## src/rtl/lock_sequencer.sv

```systemverilog
// Lock-acquisition controller: sweeps until a fringe is seen, engages the PID,
// qualifies lock over a settle window and latches a fault after repeated failed captures.
module lock_sequencer #(
  parameter int W             = 16,
  parameter int SETTLE_CYCLES = 100000000,
  parameter int LOSS_CYCLES   = 16,
  parameter int MAX_RETRY     = 8,
  parameter int CW            = 28
) (
  input  logic                clk_in,
  input  logic                rst_n_in,
  input  logic                enable_in,
  input  logic                clear_fault_in,
  input  logic signed [W-1:0] trans_in,
  input  logic signed [W-1:0] thresh_lock_in,
  input  logic signed [W-1:0] thresh_unlock_in,
  output logic                sweep_on_out,
  output logic                sweep_hold_out,
  output logic                pid_on_out,
  output logic                pid_clear_out,
  output logic                locked_out,
  output logic                fault_out,
  output logic [2:0]          state_out,
  output logic [7:0]          relock_count_out
);

  localparam int LW = $clog2(LOSS_CYCLES + 1);
  localparam int AW = $clog2(MAX_RETRY + 1);
  localparam logic [CW-1:0] SETTLE_LAST = CW'(SETTLE_CYCLES - 1);
  localparam logic [LW-1:0] LOSS_LAST   = LW'(LOSS_CYCLES - 1);
  localparam logic [AW-1:0] RETRY_MAX   = AW'(MAX_RETRY);

  typedef enum logic [2:0] {
    ST_IDLE    = 3'b000,
    ST_SWEEP   = 3'b001,
    ST_CAPTURE = 3'b010,
    ST_LOCKED  = 3'b011,
    ST_FAULT   = 3'b100
  } state_t;

  state_t        state_q;
  logic          hi_q;
  logic          lo_q;
  logic [CW-1:0] settle_q;
  logic [LW-1:0] loss_q;
  logic [AW-1:0] attempts_q;
  logic [7:0]    relock_q;

  // NOTE: all state is updated with non-blocking assignments so every register
  // samples the pre-edge values of the others, independent of statement order.
  always_ff @(posedge clk_in) begin
    if (!rst_n_in) begin
      state_q    <= ST_IDLE;
      hi_q       <= 1'b0;
      lo_q       <= 1'b0;
      settle_q   <= '0;
      loss_q     <= '0;
      attempts_q <= '0;
      relock_q   <= '0;
    end else begin
      hi_q <= (trans_in >= thresh_lock_in);
      lo_q <= (trans_in <  thresh_unlock_in);

      unique case (state_q)
        ST_IDLE: begin
          if (enable_in) state_q <= ST_SWEEP;
        end

        ST_SWEEP: begin
          settle_q <= '0;
          loss_q   <= '0;
          if (!enable_in) begin
            state_q    <= ST_IDLE;
            attempts_q <= '0;
          end else if (hi_q) begin
            state_q <= ST_CAPTURE;
          end
        end

        // attempts_q counts captures lost before settling; the LOCKED loss path
        // does not touch it, so a fault needs MAX_RETRY+1 consecutive failures.
        ST_CAPTURE: begin
          if (!enable_in) begin
            state_q    <= ST_IDLE;
            attempts_q <= '0;
            settle_q   <= '0;
            loss_q     <= '0;
          end else if (lo_q) begin
            if (loss_q == LOSS_LAST) begin
              loss_q <= '0;
              if (attempts_q == RETRY_MAX) begin
                state_q <= ST_FAULT;
              end else begin
                state_q    <= ST_SWEEP;
                attempts_q <= attempts_q + 1'b1;
              end
            end else begin
              loss_q <= loss_q + 1'b1;
            end
          end else begin
            loss_q <= '0;
            if (settle_q == SETTLE_LAST) begin
              state_q    <= ST_LOCKED;
              attempts_q <= '0;
            end else begin
              settle_q <= settle_q + 1'b1;
            end
          end
        end

        ST_LOCKED: begin
          if (!enable_in) begin
            state_q  <= ST_IDLE;
            settle_q <= '0;
            loss_q   <= '0;
          end else if (lo_q) begin
            if (loss_q == LOSS_LAST) begin
              state_q <= ST_SWEEP;
              loss_q  <= '0;
              if (relock_q != 8'hFF) relock_q <= relock_q + 1'b1;
            end else begin
              loss_q <= loss_q + 1'b1;
            end
          end else begin
            loss_q <= '0;
          end
        end

        ST_FAULT: begin
          if (clear_fault_in) begin
            state_q    <= ST_IDLE;
            attempts_q <= '0;
          end
        end

        default: state_q <= ST_IDLE;
      endcase
    end
  end

  // Moore decode straight off the state register keeps trans->output at two edges.
  // NOTE: every output gets a default before the case so no latch can be inferred.
  always_comb begin
    sweep_on_out   = 1'b0;
    sweep_hold_out = 1'b0;
    pid_on_out     = 1'b0;
    pid_clear_out  = 1'b1;
    locked_out     = 1'b0;
    fault_out      = 1'b0;
    unique case (state_q)
      ST_SWEEP: sweep_on_out = 1'b1;
      ST_CAPTURE, ST_LOCKED: begin
        sweep_on_out   = 1'b1;
        sweep_hold_out = 1'b1;
        pid_on_out     = 1'b1;
        pid_clear_out  = 1'b0;
        locked_out     = (state_q == ST_LOCKED);
      end
      ST_FAULT: fault_out = 1'b1;
      default: ;
    endcase
  end

  assign state_out        = state_q;
  assign relock_count_out = relock_q;

endmodule
```

## config.mk

```make
export PLATFORM = asap7
export DESIGN_NAME = lock_sequencer
export DESIGN_NICKNAME = d
export VERILOG_FILES = /design/src/rtl/lock_sequencer.sv
export SDC_FILE = /design/constraint.sdc
export NUM_CORES = 1
export LEC_CHECK = 0
export ABC_CLOCK_PERIOD_IN_PS = 870
export BUFFER_PORTS_ARGS = -buffer_cell BUFx2_ASAP7_75t_R
export CORE_ASPECT_RATIO = 1.5
export CORE_MARGIN = 1
export CORE_UTILIZATION = 45
export CORNER = WC
export CTS_BUF_LIST = BUFx4_ASAP7_75t_R BUFx8_ASAP7_75t_R BUFx16f_ASAP7_75t_R
export DETAILED_ROUTE_END_ITERATION = 8
export PLACE_DENSITY = 0.68
export SLEW_MARGIN = 30
export SYNTH_ARGS = -nofsm -noshare
export SYNTH_HDL_FRONTEND = slang
export SYNTH_SLANG_ARGS = --single-unit
```

## constraint.sdc

```tcl
# times in ps, capacitances in fF
create_clock -name clk_in -period 870 [get_ports clk_in]
set_input_delay 87 -clock clk_in [delete_from_list [all_inputs] [get_ports clk_in]]
set_output_delay 87 -clock clk_in [all_outputs]
set_load 2 [all_outputs]
```

# Word-level counts from Yosys, hierarchy flattened

Cells that the tools add are included.

$add $sub $neg: 4
$lt $le $gt $ge: 2
Equality and inequality tests: 20
Muxes and demuxes: 35
Reductions and logical operators: 10

Operators with widths:

| operator                | number |
|---|---|
| $mux W28                | 4 |
| $pmux W28 S3            | 1 |
| $mux W3                 | 12 |
| $add A28 B1 Y28 const B | 1 |
| $eq A28 B27 Y1 const B  | 1 |
| $mux W4                 | 7 |
| $ge A16 B16 Y1          | 1 |
| $lt A16 B16 Y1          | 1 |
| $mux W5                 | 3 |
| $ne A3 B3 Y1 const B    | 5 |
| $pmux W3 S5             | 1 |
| $ne A4 B4 Y1 const B    | 3 |
| $pmux W4 S3             | 1 |
| $pmux W5 S2             | 1 |
| $add A8 B1 Y8 const B   | 1 |
| $ne A2 B2 Y1 const B    | 4 |
| $ne A8 B8 Y1 const B    | 1 |
| $reduce_and A7 Y1       | 1 |
| $eq A3 B2 Y1 const B    | 2 |
| $reduce_and A6 Y1       | 1 |
| $reduce_bool A3 Y1      | 2 |
| $add A5 B1 Y5 const B   | 1 |
| $eq A5 B4 Y1 const B    | 1 |
| $mux W1                 | 5 |
| 10 further kinds        | 10 |

Register bits: 50
Output and inout port bits: 17
Logic and storage cells: 78

# Depth between registers and ports, before layout

Gate-level depths: netlist of the first run.

Word-level depth: 6
Depth in mapped cells: 9

# Least setup slack after synthesis of the first run

OpenSTA, ideal clock, no wires.

Kind: register to register
Start point: register settle_q[0]
End point: register settle_q[16]
Setup time: 27.6 ps
Arrival: 477.6 ps
Required time: 842.4 ps
Slack: 364.8 ps
Stages on the path, launching flop included: 9
Buffers on the path: 2
Clock period less this slack: 505.2 ps
Cell sequence: DFFHQNx1 > OR5x1 > OR4x1 > OR4x1 > AO21x1 > BUFx6f > OAI21x1 > OA211x2 > BUFx2

Cells in the longest elaborated chain, start to end: 5
Elaborated cells between the ends (all ways): 8
Classes of those cells: 1 x add/sub; 2 x eq/ne; 4 x mux; 1 x reduce/logical

RTL lines:

| item                     | RTL line | source |
|---|---|---|
| start: declaration       | 44       | `logic [CW-1:0] settle_q;` |
| start signal: assignment | 106      | `settle_q <= settle_q + 1'b1;` |
| $add A28 B1 Y28          | 106      |  |
| $mux W28                 | 102      | `if (settle_q == SETTLE_LAST) begin` |
| $mux W28                 | 88       | `end else if (lo_q) begin` |
| $mux W28                 | 83       | `if (!enable_in) begin` |
| $pmux W28 S3             | 64       | `unique case (state_q)` |

Parallel ways exist; a longest one is shown, timed or not. The select of a mux whose other input is x is not followed.
A chain may end at the register's enable or synchronous reset.

# Worst setup path in the final report of the first run

Start point: register state_q[2] (netlist: state_out[2])
End point: register relock_q[7] (netlist: relock_count_out[7])

Cells in the longest elaborated chain, start to end: 2

RTL lines:

| item                        | RTL line | source |
|---|---|---|
| start: declaration          | 41       | `state_t state_q;` |
| start signal: assignment    | 53       | `state_q <= ST_IDLE;` |
| start signal: assignment    | 66       | `if (enable_in) state_q <= ST_SWEEP;` |
| start signal: assignment    | 73       | `state_q <= ST_IDLE;` |
| $eq A3 B2 Y1                | 64       |  |
| $reduce_and A5 Y1 (no line) | --       |  |
| end signal: assignment      | 120      | `if (relock_q != 8'hFF) relock_q <= relock_q + 1'b1;` |
| end: declaration            | 47       | `logic [7:0] relock_q;` |

No other way between the ends.

==> results of run 1 <==
[cells in the mapped netlist (all sizes together) (3+ instances only)]
library cell	count	area share
OR5	7	0.016
BUF	30	0.045
NOR2	10	0.017
OR3	31	0.053
XNOR2	15	0.047
DFFHQN	50	0.29
OA211	24	0.055
AND3	21	0.037
OR4	13	0.026
OAI21	23	0.053
AND2	16	0.028
NAND3	3	0.0095
AND5	6	0.014
AND4	13	0.026
AO21	15	0.026
AOI21	10	0.023
NAND2	13	0.024
AO22	3	0.0077
INV	67	0.058
MAJ	9	0.023
OA21	8	0.016
AO221	4	0.011
NOR3	5	0.016
AO32	3	0.0069
OR2	16	0.028
[power groups by stage]
stage,clock network [W],logic [W],registers (W)
after global routing,0.0000354,0.0000403,0.0000577
after CTS,0.0000340,0.0000384,0.0000576
after global placement,0,0.0000381,0.0000600
after detailed placement,0,0.0000383,0.0000600
after floorplan,0,0.0000331,0.0000589
final,0.0000334,0.0000385,0.0000576
[layout make-up]
cell class / count / area [um^2] / area share
clock inverter: 1 / 0.0729 / 0.00127
tap: 94 / 2.74 / 0.0479
sequential: 50 / 14.6 / 0.255
inverter: 67 / 2.95 / 0.0514
multi-input combinational: 282 / 31.0 / 0.542
timing repair buffer: 68 / 4.96 / 0.0866
clock buffer: 7 / 0.933 / 0.0163
[stage by stage]
stage,hold WS (ps),setup WS (ps),std cells,utilization
floorplan,80.9,365,429,-
global placement,84.0,339,561,0.513
detailed placement,85.7,328,561,0.513
CTS,38.4,324,569,0.522
global route,36.2,307,569,0.522
finish,40.9,323,569,0.522
[path summary, 6_finish.rpt]
path / endpoint / slack (ps) / cells past startpoint
worst max-delay path: relock_count_out[7] / 323 / 6
worst max register to register: relock_count_out[7] / 323 / 6
worst min register to register: relock_count_out[7] / 85 / 1
worst min-delay path: lo_q / 41 / 2
[worst max-delay path, delay by kind of cell (launching register included)]
| family | cells | cell delay [ps] |
|---|---|---|
| AND/OR/NAND/NOR | 4 | 280 |
| flip-flops | 1 | 160 |
| buffers and inverters | 1 | 67 |
| AO/OA/AOI/OAI | 1 | 20 |
[metal layers]
layer | wire length, um | part of all wire | global-route usage
M2 | 339 | 0.34 | 0.139
M3 | 532 | 0.54 | 0.169
M6 | 0 | 0 | 0
M4 | 86 | 0.087 | 0.0346
M7 | 0 | 0 | 0
M5 | 29 | 0.029 | 0.0202
[logic make-up after synthesis]
family | after synthesis | synth area share
fa+ha+maj | 9 | 0.0232
buf+inv | 97 | 0.103
xor+xnor | 17 | 0.0536
compound gates | 102 | 0.241
simple gates | 154 | 0.293
flops | 50 | 0.287
[placed cells by master, fill, tap and decap left out, types with 8 or more instances in the layout]
cell	netlist	final
OA211x2	24	24
DFFHQNx1	50	50
OR4x1	13	13
AND4x1	13	13
OA21x2	8	8
MAJx2	9	9
XNOR2x2	15	15
AND3x1	19	19
INVx1	66	66
BUFx2	27	68
OAI21x1	23	23
OR2x2	16	16
NAND2x1	12	12
OR3x1	31	31
AOI21x1	10	10
AO21x1	15	15
AND2x2	16	16
NOR2x1	10	10
[sequential cells by signal, summed over array words and instances, names as in the netlist]
name / cells
attempts_q: 4
hi_q: 1
lo_q: 1
loss_q: 5
relock_count_out: 8
settle_q: 28
state_out: 3
==> results.ini, run 1 <==
[sta]
rsz0062_at_grt=no
setup_tns_ps=0
max_freq_mhz=1830
min_period_over_period=0.629
hold_violations=0
max-slew-margin-rel=0.427
clock_skew_ps=5.37
slew_violations=0
setup_violations=0
period_needed_ps=547
tightestPinTransition_ps=183

[synthesis]
synth_area_um2=50.9
synth_cells=429
seq_area_frac_synth=0.287
ys.flop_type=DFFHQNx1
async_reset_ff_frac=0
syn-num-nets=481
yosysWarnings=1
avgSynthCellArea_um2=0.119
synth_seq_cells=50
ys_types=39

[power]
p_leak_nw=679
power_switching_w=0.0000403
power_density_nw_per_um2=2260
p_comb_frac=0.297
vdd_ir_drop_max_v=0.000645
p_total_w=0.000130
pwr-share-clk=0.258
intPower_w=0.0000885
swShare=0.311
pwr-share-seq=0.445

[layout]
drive_gt1_frac=0.368
final_area_um2=57.3
areaGrowthSynthToFinish_pct=12.6
final_nets=526
antennaDiodeCount=0
fillers=599

[floorplan]
num_rows=47
dieHeight_um=15.0
chipWidth_um=10.7
initial_core_util=0.464
die_area_um2=160
ios=69
core_um2=110

[flow_run]
maxCapViolCount=0

[routing]
drc=0
vias=3856
firstDrtPassIters=3
ant_nets=0
wl_um=988
viasPerCell=6.78
drt_iter0_drc=110
wl_per_cell_um=1.74

[worst_setup_path]
startpoint=state_out[2]
crit_slowest_cell=DFFHQNx1
required_ps=936
criticalPathCategory=flip-flop to flip-flop
timing.rr.start=state_out[2]
cp.arrival_ps=613
cp-start-kind=flip-flop
cp_common_cell=OR3x1
worst_setup_path_end_kind=flip-flop
slowest_delay_ps=160
critical_path.max_fanout=14
worstPathCellList=INVx1 -> OR4x1 -> OR5x1 -> OR3x1 -> OR3x1 -> AOI21x1

[placement]
postPlaceCellArea_um2=56.3
dpl.hpwl_um=789
io_buffers=68
globalplace.congestion=0.544

[cts]
cts_tree=built
cts_buffers=5
path_clk_slew_ps=42
cts.htree.levels=2
cts_sinks=50
ctsResizeCount=0
clock-root-buffer=BUFx4
cts_setup_buffers=0
cts_buffer_depth=2
clk-insertion-delay-late_ps=84
cts_hold_buf=0

[global_routing]
grt_util_all_layers=0.0754
grt_pass1_wl_mm=1.61
gr-total-overflow=0
first_global_vias=3820
grt_max_degree=27

[outcome]
outcome=completed

[hold_path]
worstHoldPathType=input pin to flip-flop
min_from=trans_in[15]

No activity file was read; power rests on OpenSTA's default activity.
==> run 2: changes to the inputs <==
--- a/config.mk
+++ b/config.mk
@@ -5,7 +5,8 @@
 export SDC_FILE = /design/constraint.sdc
 export NUM_CORES = 1
 export LEC_CHECK = 0
-export ABC_CLOCK_PERIOD_IN_PS = 870
+export ABC_AREA = 1
+export ABC_CLOCK_PERIOD_IN_PS = 470
 export BUFFER_PORTS_ARGS = -buffer_cell BUFx2_ASAP7_75t_R
 export CORE_ASPECT_RATIO = 1.5
 export CORE_MARGIN = 1
@@ -13,7 +14,7 @@
 export CORNER = WC
 export CTS_BUF_LIST = BUFx4_ASAP7_75t_R BUFx8_ASAP7_75t_R BUFx16f_ASAP7_75t_R
 export DETAILED_ROUTE_END_ITERATION = 8
-export PLACE_DENSITY = 0.68
+export PLACE_DENSITY = 0.69
 export SLEW_MARGIN = 30
 export SYNTH_ARGS = -nofsm -noshare
 export SYNTH_HDL_FRONTEND = slang
==> constraint.sdc (replaced) <==
# times in ps, capacitances in fF
create_clock -name clk_in -period 470 [get_ports clk_in]
set_input_delay 47 -clock clk_in [delete_from_list [all_inputs] [get_ports clk_in]]
set_output_delay 47 -clock clk_in [all_outputs]
set_load 2 [all_outputs]
==> run 2 against run 1 <==
  * Clock power increased by 60%
  * Global-route usage rose by 0.29 points
  * Flip-flop and latch count is the same
==> results.ini, run 2 <==
[global_routing]
grt_util_all_layers=0.0784  ; was 0.0754
gr-total-overflow=0  ; unchanged
grt_max_degree=15  ; was 27
grt_pass1_wl_mm=1.88  ; was 1.61 mm
first_global_vias=4537  ; was 3,820

[synthesis]
avgSynthCellArea_um2=0.112  ; was 0.119 um^2
async_reset_ff_frac=0  ; unchanged
synth.most_common_cell=INVx1  ; unchanged
synth_area_um2=58.6  ; was 50.9 um^2
synth_seq_cells=50  ; unchanged
ys_types=31  ; was 39
seq_area_frac_synth=0.249  ; was 0.287
netlist_top_cells_area=DFFHQNx1 (25%), NOR2x1 (11%), NAND2x1 (8.8%)  ; was DFFHQNx1 (29%), INVx1 (5.7%), OA211x2 (5.5%)
netlist.area_leader.share=0.249  ; was 0.287
syn-num-nets=576  ; was 481
synth_cells=524  ; was 429
synth_area_leader_cell=DFFHQNx1  ; unchanged
yosysWarnings=1  ; unchanged
ys.flop_type=DFFHQNx1  ; unchanged
synth_common_cells=INVx1 (82), NOR2x1 (72), NAND2x1 (59)  ; was INVx1 (66), DFFHQNx1 (50), OR3x1 (31)

[layout]
final_area_um2=70.0  ; was 57.3 um^2
final_util=0.547  ; was 0.522
final_nets=680  ; was 526
fillers=714  ; was 599
antennaDiodeCount=0  ; unchanged
areaGrowthSynthToFinish_pct=19.3  ; was 12.6%
max_flop_register=settle_q  ; unchanged
largest_reg_flops=28  ; unchanged
layout_commonest_cell=BUFx2  ; unchanged
drive_gt1_frac=0.340  ; was 0.368
mostFrequentLayoutCells=BUFx2 (98), INVx1 (81), NOR2x1 (71), NAND2x1 (58), DFFHQNx1 (49)  ; was BUFx2 (68), INVx1 (66), DFFHQNx1 (50), OR3x1 (31), OA211x2 (24)

[floorplan]
chipWidth_um=11.3  ; was 10.7 um
ios=69  ; unchanged
die_area_um2=181  ; was 160 um^2
num_rows=51  ; was 47
initial_core_util=0.459  ; was 0.464
dieHeight_um=16.0  ; was 15.0 um
core_um2=128  ; was 110 um^2

[sta]
worst_slack_ps=13.0  ; was 323 ps
tightestPinTransition_ps=147  ; was 183 ps
slew_violations=0  ; unchanged
rsz0062_at_grt=yes  ; was no
max-slew-margin-rel=0.541  ; was 0.427
fin_hold_ws_ps=5.32  ; was 40.9 ps
setup_violations=0  ; unchanged
hold_violations=0  ; unchanged
max_freq_mhz=2190  ; was 1830 MHz
clock_skew_ps=6.62  ; was 5.37 ps
min_period_over_period=0.972  ; was 0.629
period_needed_ps=457  ; was 547 ps

[routing]
wl_per_cell_um=1.53  ; was 1.74 um
drc=0  ; unchanged
firstDrtPassIters=3  ; unchanged
drt_iter0_drc=44  ; was 110
wl_mm=1.12  ; was 988 um
dr_wl_m3_um=633  ; was 532 um
ant_nets=0  ; unchanged
vias=4387  ; was 3,856
viasPerCell=6.00  ; was 6.78
highest_layer=M5  ; unchanged
drt-m2-wl_um=363  ; was 339 um
route.m4.wl_um=65  ; was 86 um

[power]
intPower_w=0.000195  ; was 0.0000885 W
pwr-share-clk=0.159  ; was 0.258
p_leak_nw=828  ; was 679 nW
swShare=0.415  ; was 0.311
power_switching_w=0.000138  ; was 0.0000403 W
power_density_nw_per_um2=4770  ; was 2260 nW/um^2
pwr-share-seq=0.333  ; was 0.445
p_comb_frac=0.508  ; was 0.297
vdd_ir_drop_max_v=0.00196  ; was 0.000645 V

[hold_path]
worstHoldPathType=input pin to flip-flop  ; unchanged

[cts]
clock-root-buffer=BUFx4  ; unchanged
clk-insertion-delay-late_ps=85  ; was 84 ps
cts.htree.levels=2  ; unchanged
path_clk_slew_ps=40  ; was 42 ps
cts_buffers=5  ; unchanged
cts_sinks=50  ; unchanged
cts_buffer_depth=2  ; unchanged
cts_tree=built  ; unchanged

[worst_setup_path]
criticalPathCategory=flip-flop to flip-flop  ; unchanged
critical_path.max_fanout=13  ; was 14
cp.arrival_ps=522  ; was 613 ps
required_ps=535  ; was 936 ps
r2r_slack_ps=13  ; was 323 ps
cp-start-kind=flip-flop  ; unchanged
worst_setup_path_end_kind=flip-flop  ; unchanged

[placement]
globalplace.congestion=0.550  ; was 0.544
io_buffers=68  ; unchanged
dpl.hpwl_um=963  ; was 789 um
postPlaceCellArea_um2=68.6  ; was 56.3 um^2
dp_worst_setup_slack_ps=1.83  ; was 328 ps

[outcome]
outcome=completed  ; unchanged

[flow_run]
maxCapViolCount=0  ; unchanged

run 2: changes by cell type after synthesis, moves of 22 or more:
cell / previous run / this run
OA211x2: 24 / 1
BUFx2: 27 / 5
NOR2x1: 10 / 72
OR3x1: 31 / 7
AOI21x1: 10 / 39
NAND2x1: 12 / 59
run 2: metal layers:
layer / vias up / track usage
M3: 160 / 0.185
M1: 1891 / -
M5: 0 / 0.0302
M4: 47 / 0.0232
M2: 2289 / 0.136
M6: 0 / 0
M7: - / 0
run 2: worst paths after layout:
| check | depth (start not counted) | start | to |
|---|---|---|---|
| min reg2reg | 1 | relock_count_out[5] | relock_count_out[5] |
| max reg2reg | 11 | state_out[1] | settle_q[1] |
| min | 3 | trans_in[15] | lo_q |
| max | 11 | state_out[1] | settle_q[1] |
run 2: timing repair:
item                       4_1_cts  5_1_grt
gates cloned                     0        0
hold endpoints to repair         1        0
setup buffers                    1        2
resized for setup                2        7
hold buffers                     1        0
setup endpoints to repair        4        9
pin swaps                        1        5
run 2: final cells by class:
class	count	area [um^2]	area share
Multi-Input combinational cell	379	39.6	0.565
Inverter	85	3.82	0.0546
Clock inverter	1	0.0729	0.00104
Clock buffer	7	0.714	0.0102
Sequential cell	50	14.6	0.209
Tap cell	102	2.97	0.0425
Timing Repair Buffer	107	8.22	0.118
run 2: power groups by stage:
stage | combinational, W | clock [W] | sequential [W]
4_1_cts | 0.000164 | 0.0000544 | 0.000111
3_3_place_gp | 0.000161 | 0 | 0.000115
5_1_grt | 0.000177 | 0.0000570 | 0.000111
6_report | 0.000170 | 0.0000533 | 0.000111
2_1_floorplan | 0.000126 | 0 | 0.000115
3_5_place_dp | 0.000163 | 0 | 0.000115
run 2: logic make-up (layout without fill, tap and decap cells):
| family | after synthesis | count (layout) | synth area share |
|---|---|---|---|
| adder cells (fa/ha/maj) | 9 | 9 | 0.0201 |
| buffers and inverters | 95 | 200 | 0.0788 |
| flip-flops | 50 | 50 | 0.249 |
| AO/OA/AOI/OAI | 118 | 118 | 0.223 |
| XOR/XNOR | 17 | 17 | 0.0465 |
| AND/OR/NAND/NOR | 235 | 235 | 0.383 |
run 2: critical path, cell delays in order, from the launching register on:
cell,delay [ps]
DFFHQNx1,97
INVx3,22
NAND2x2,22
BUFx2,46
NOR2x2,32
NAND2x2,33
NAND2x2,34
NAND2x2,38
BUFx6f,43
AND2x2,38
INVx1,15
AOI21x1,17
run 2: through the flow:
| stage | power, W | std cells | TNS, ps |
|---|---|---|---|
| floorplan | 0.000241 | 524 | -13.0 |
| global placement | 0.000276 | 719 | 0 |
| detailed placement | 0.000278 | 719 | 0 |
| CTS | 0.000329 | 729 | 0 |
| global route | 0.000346 | 731 | -1.72 |
| finish | 0.000334 | 731 | 0 |
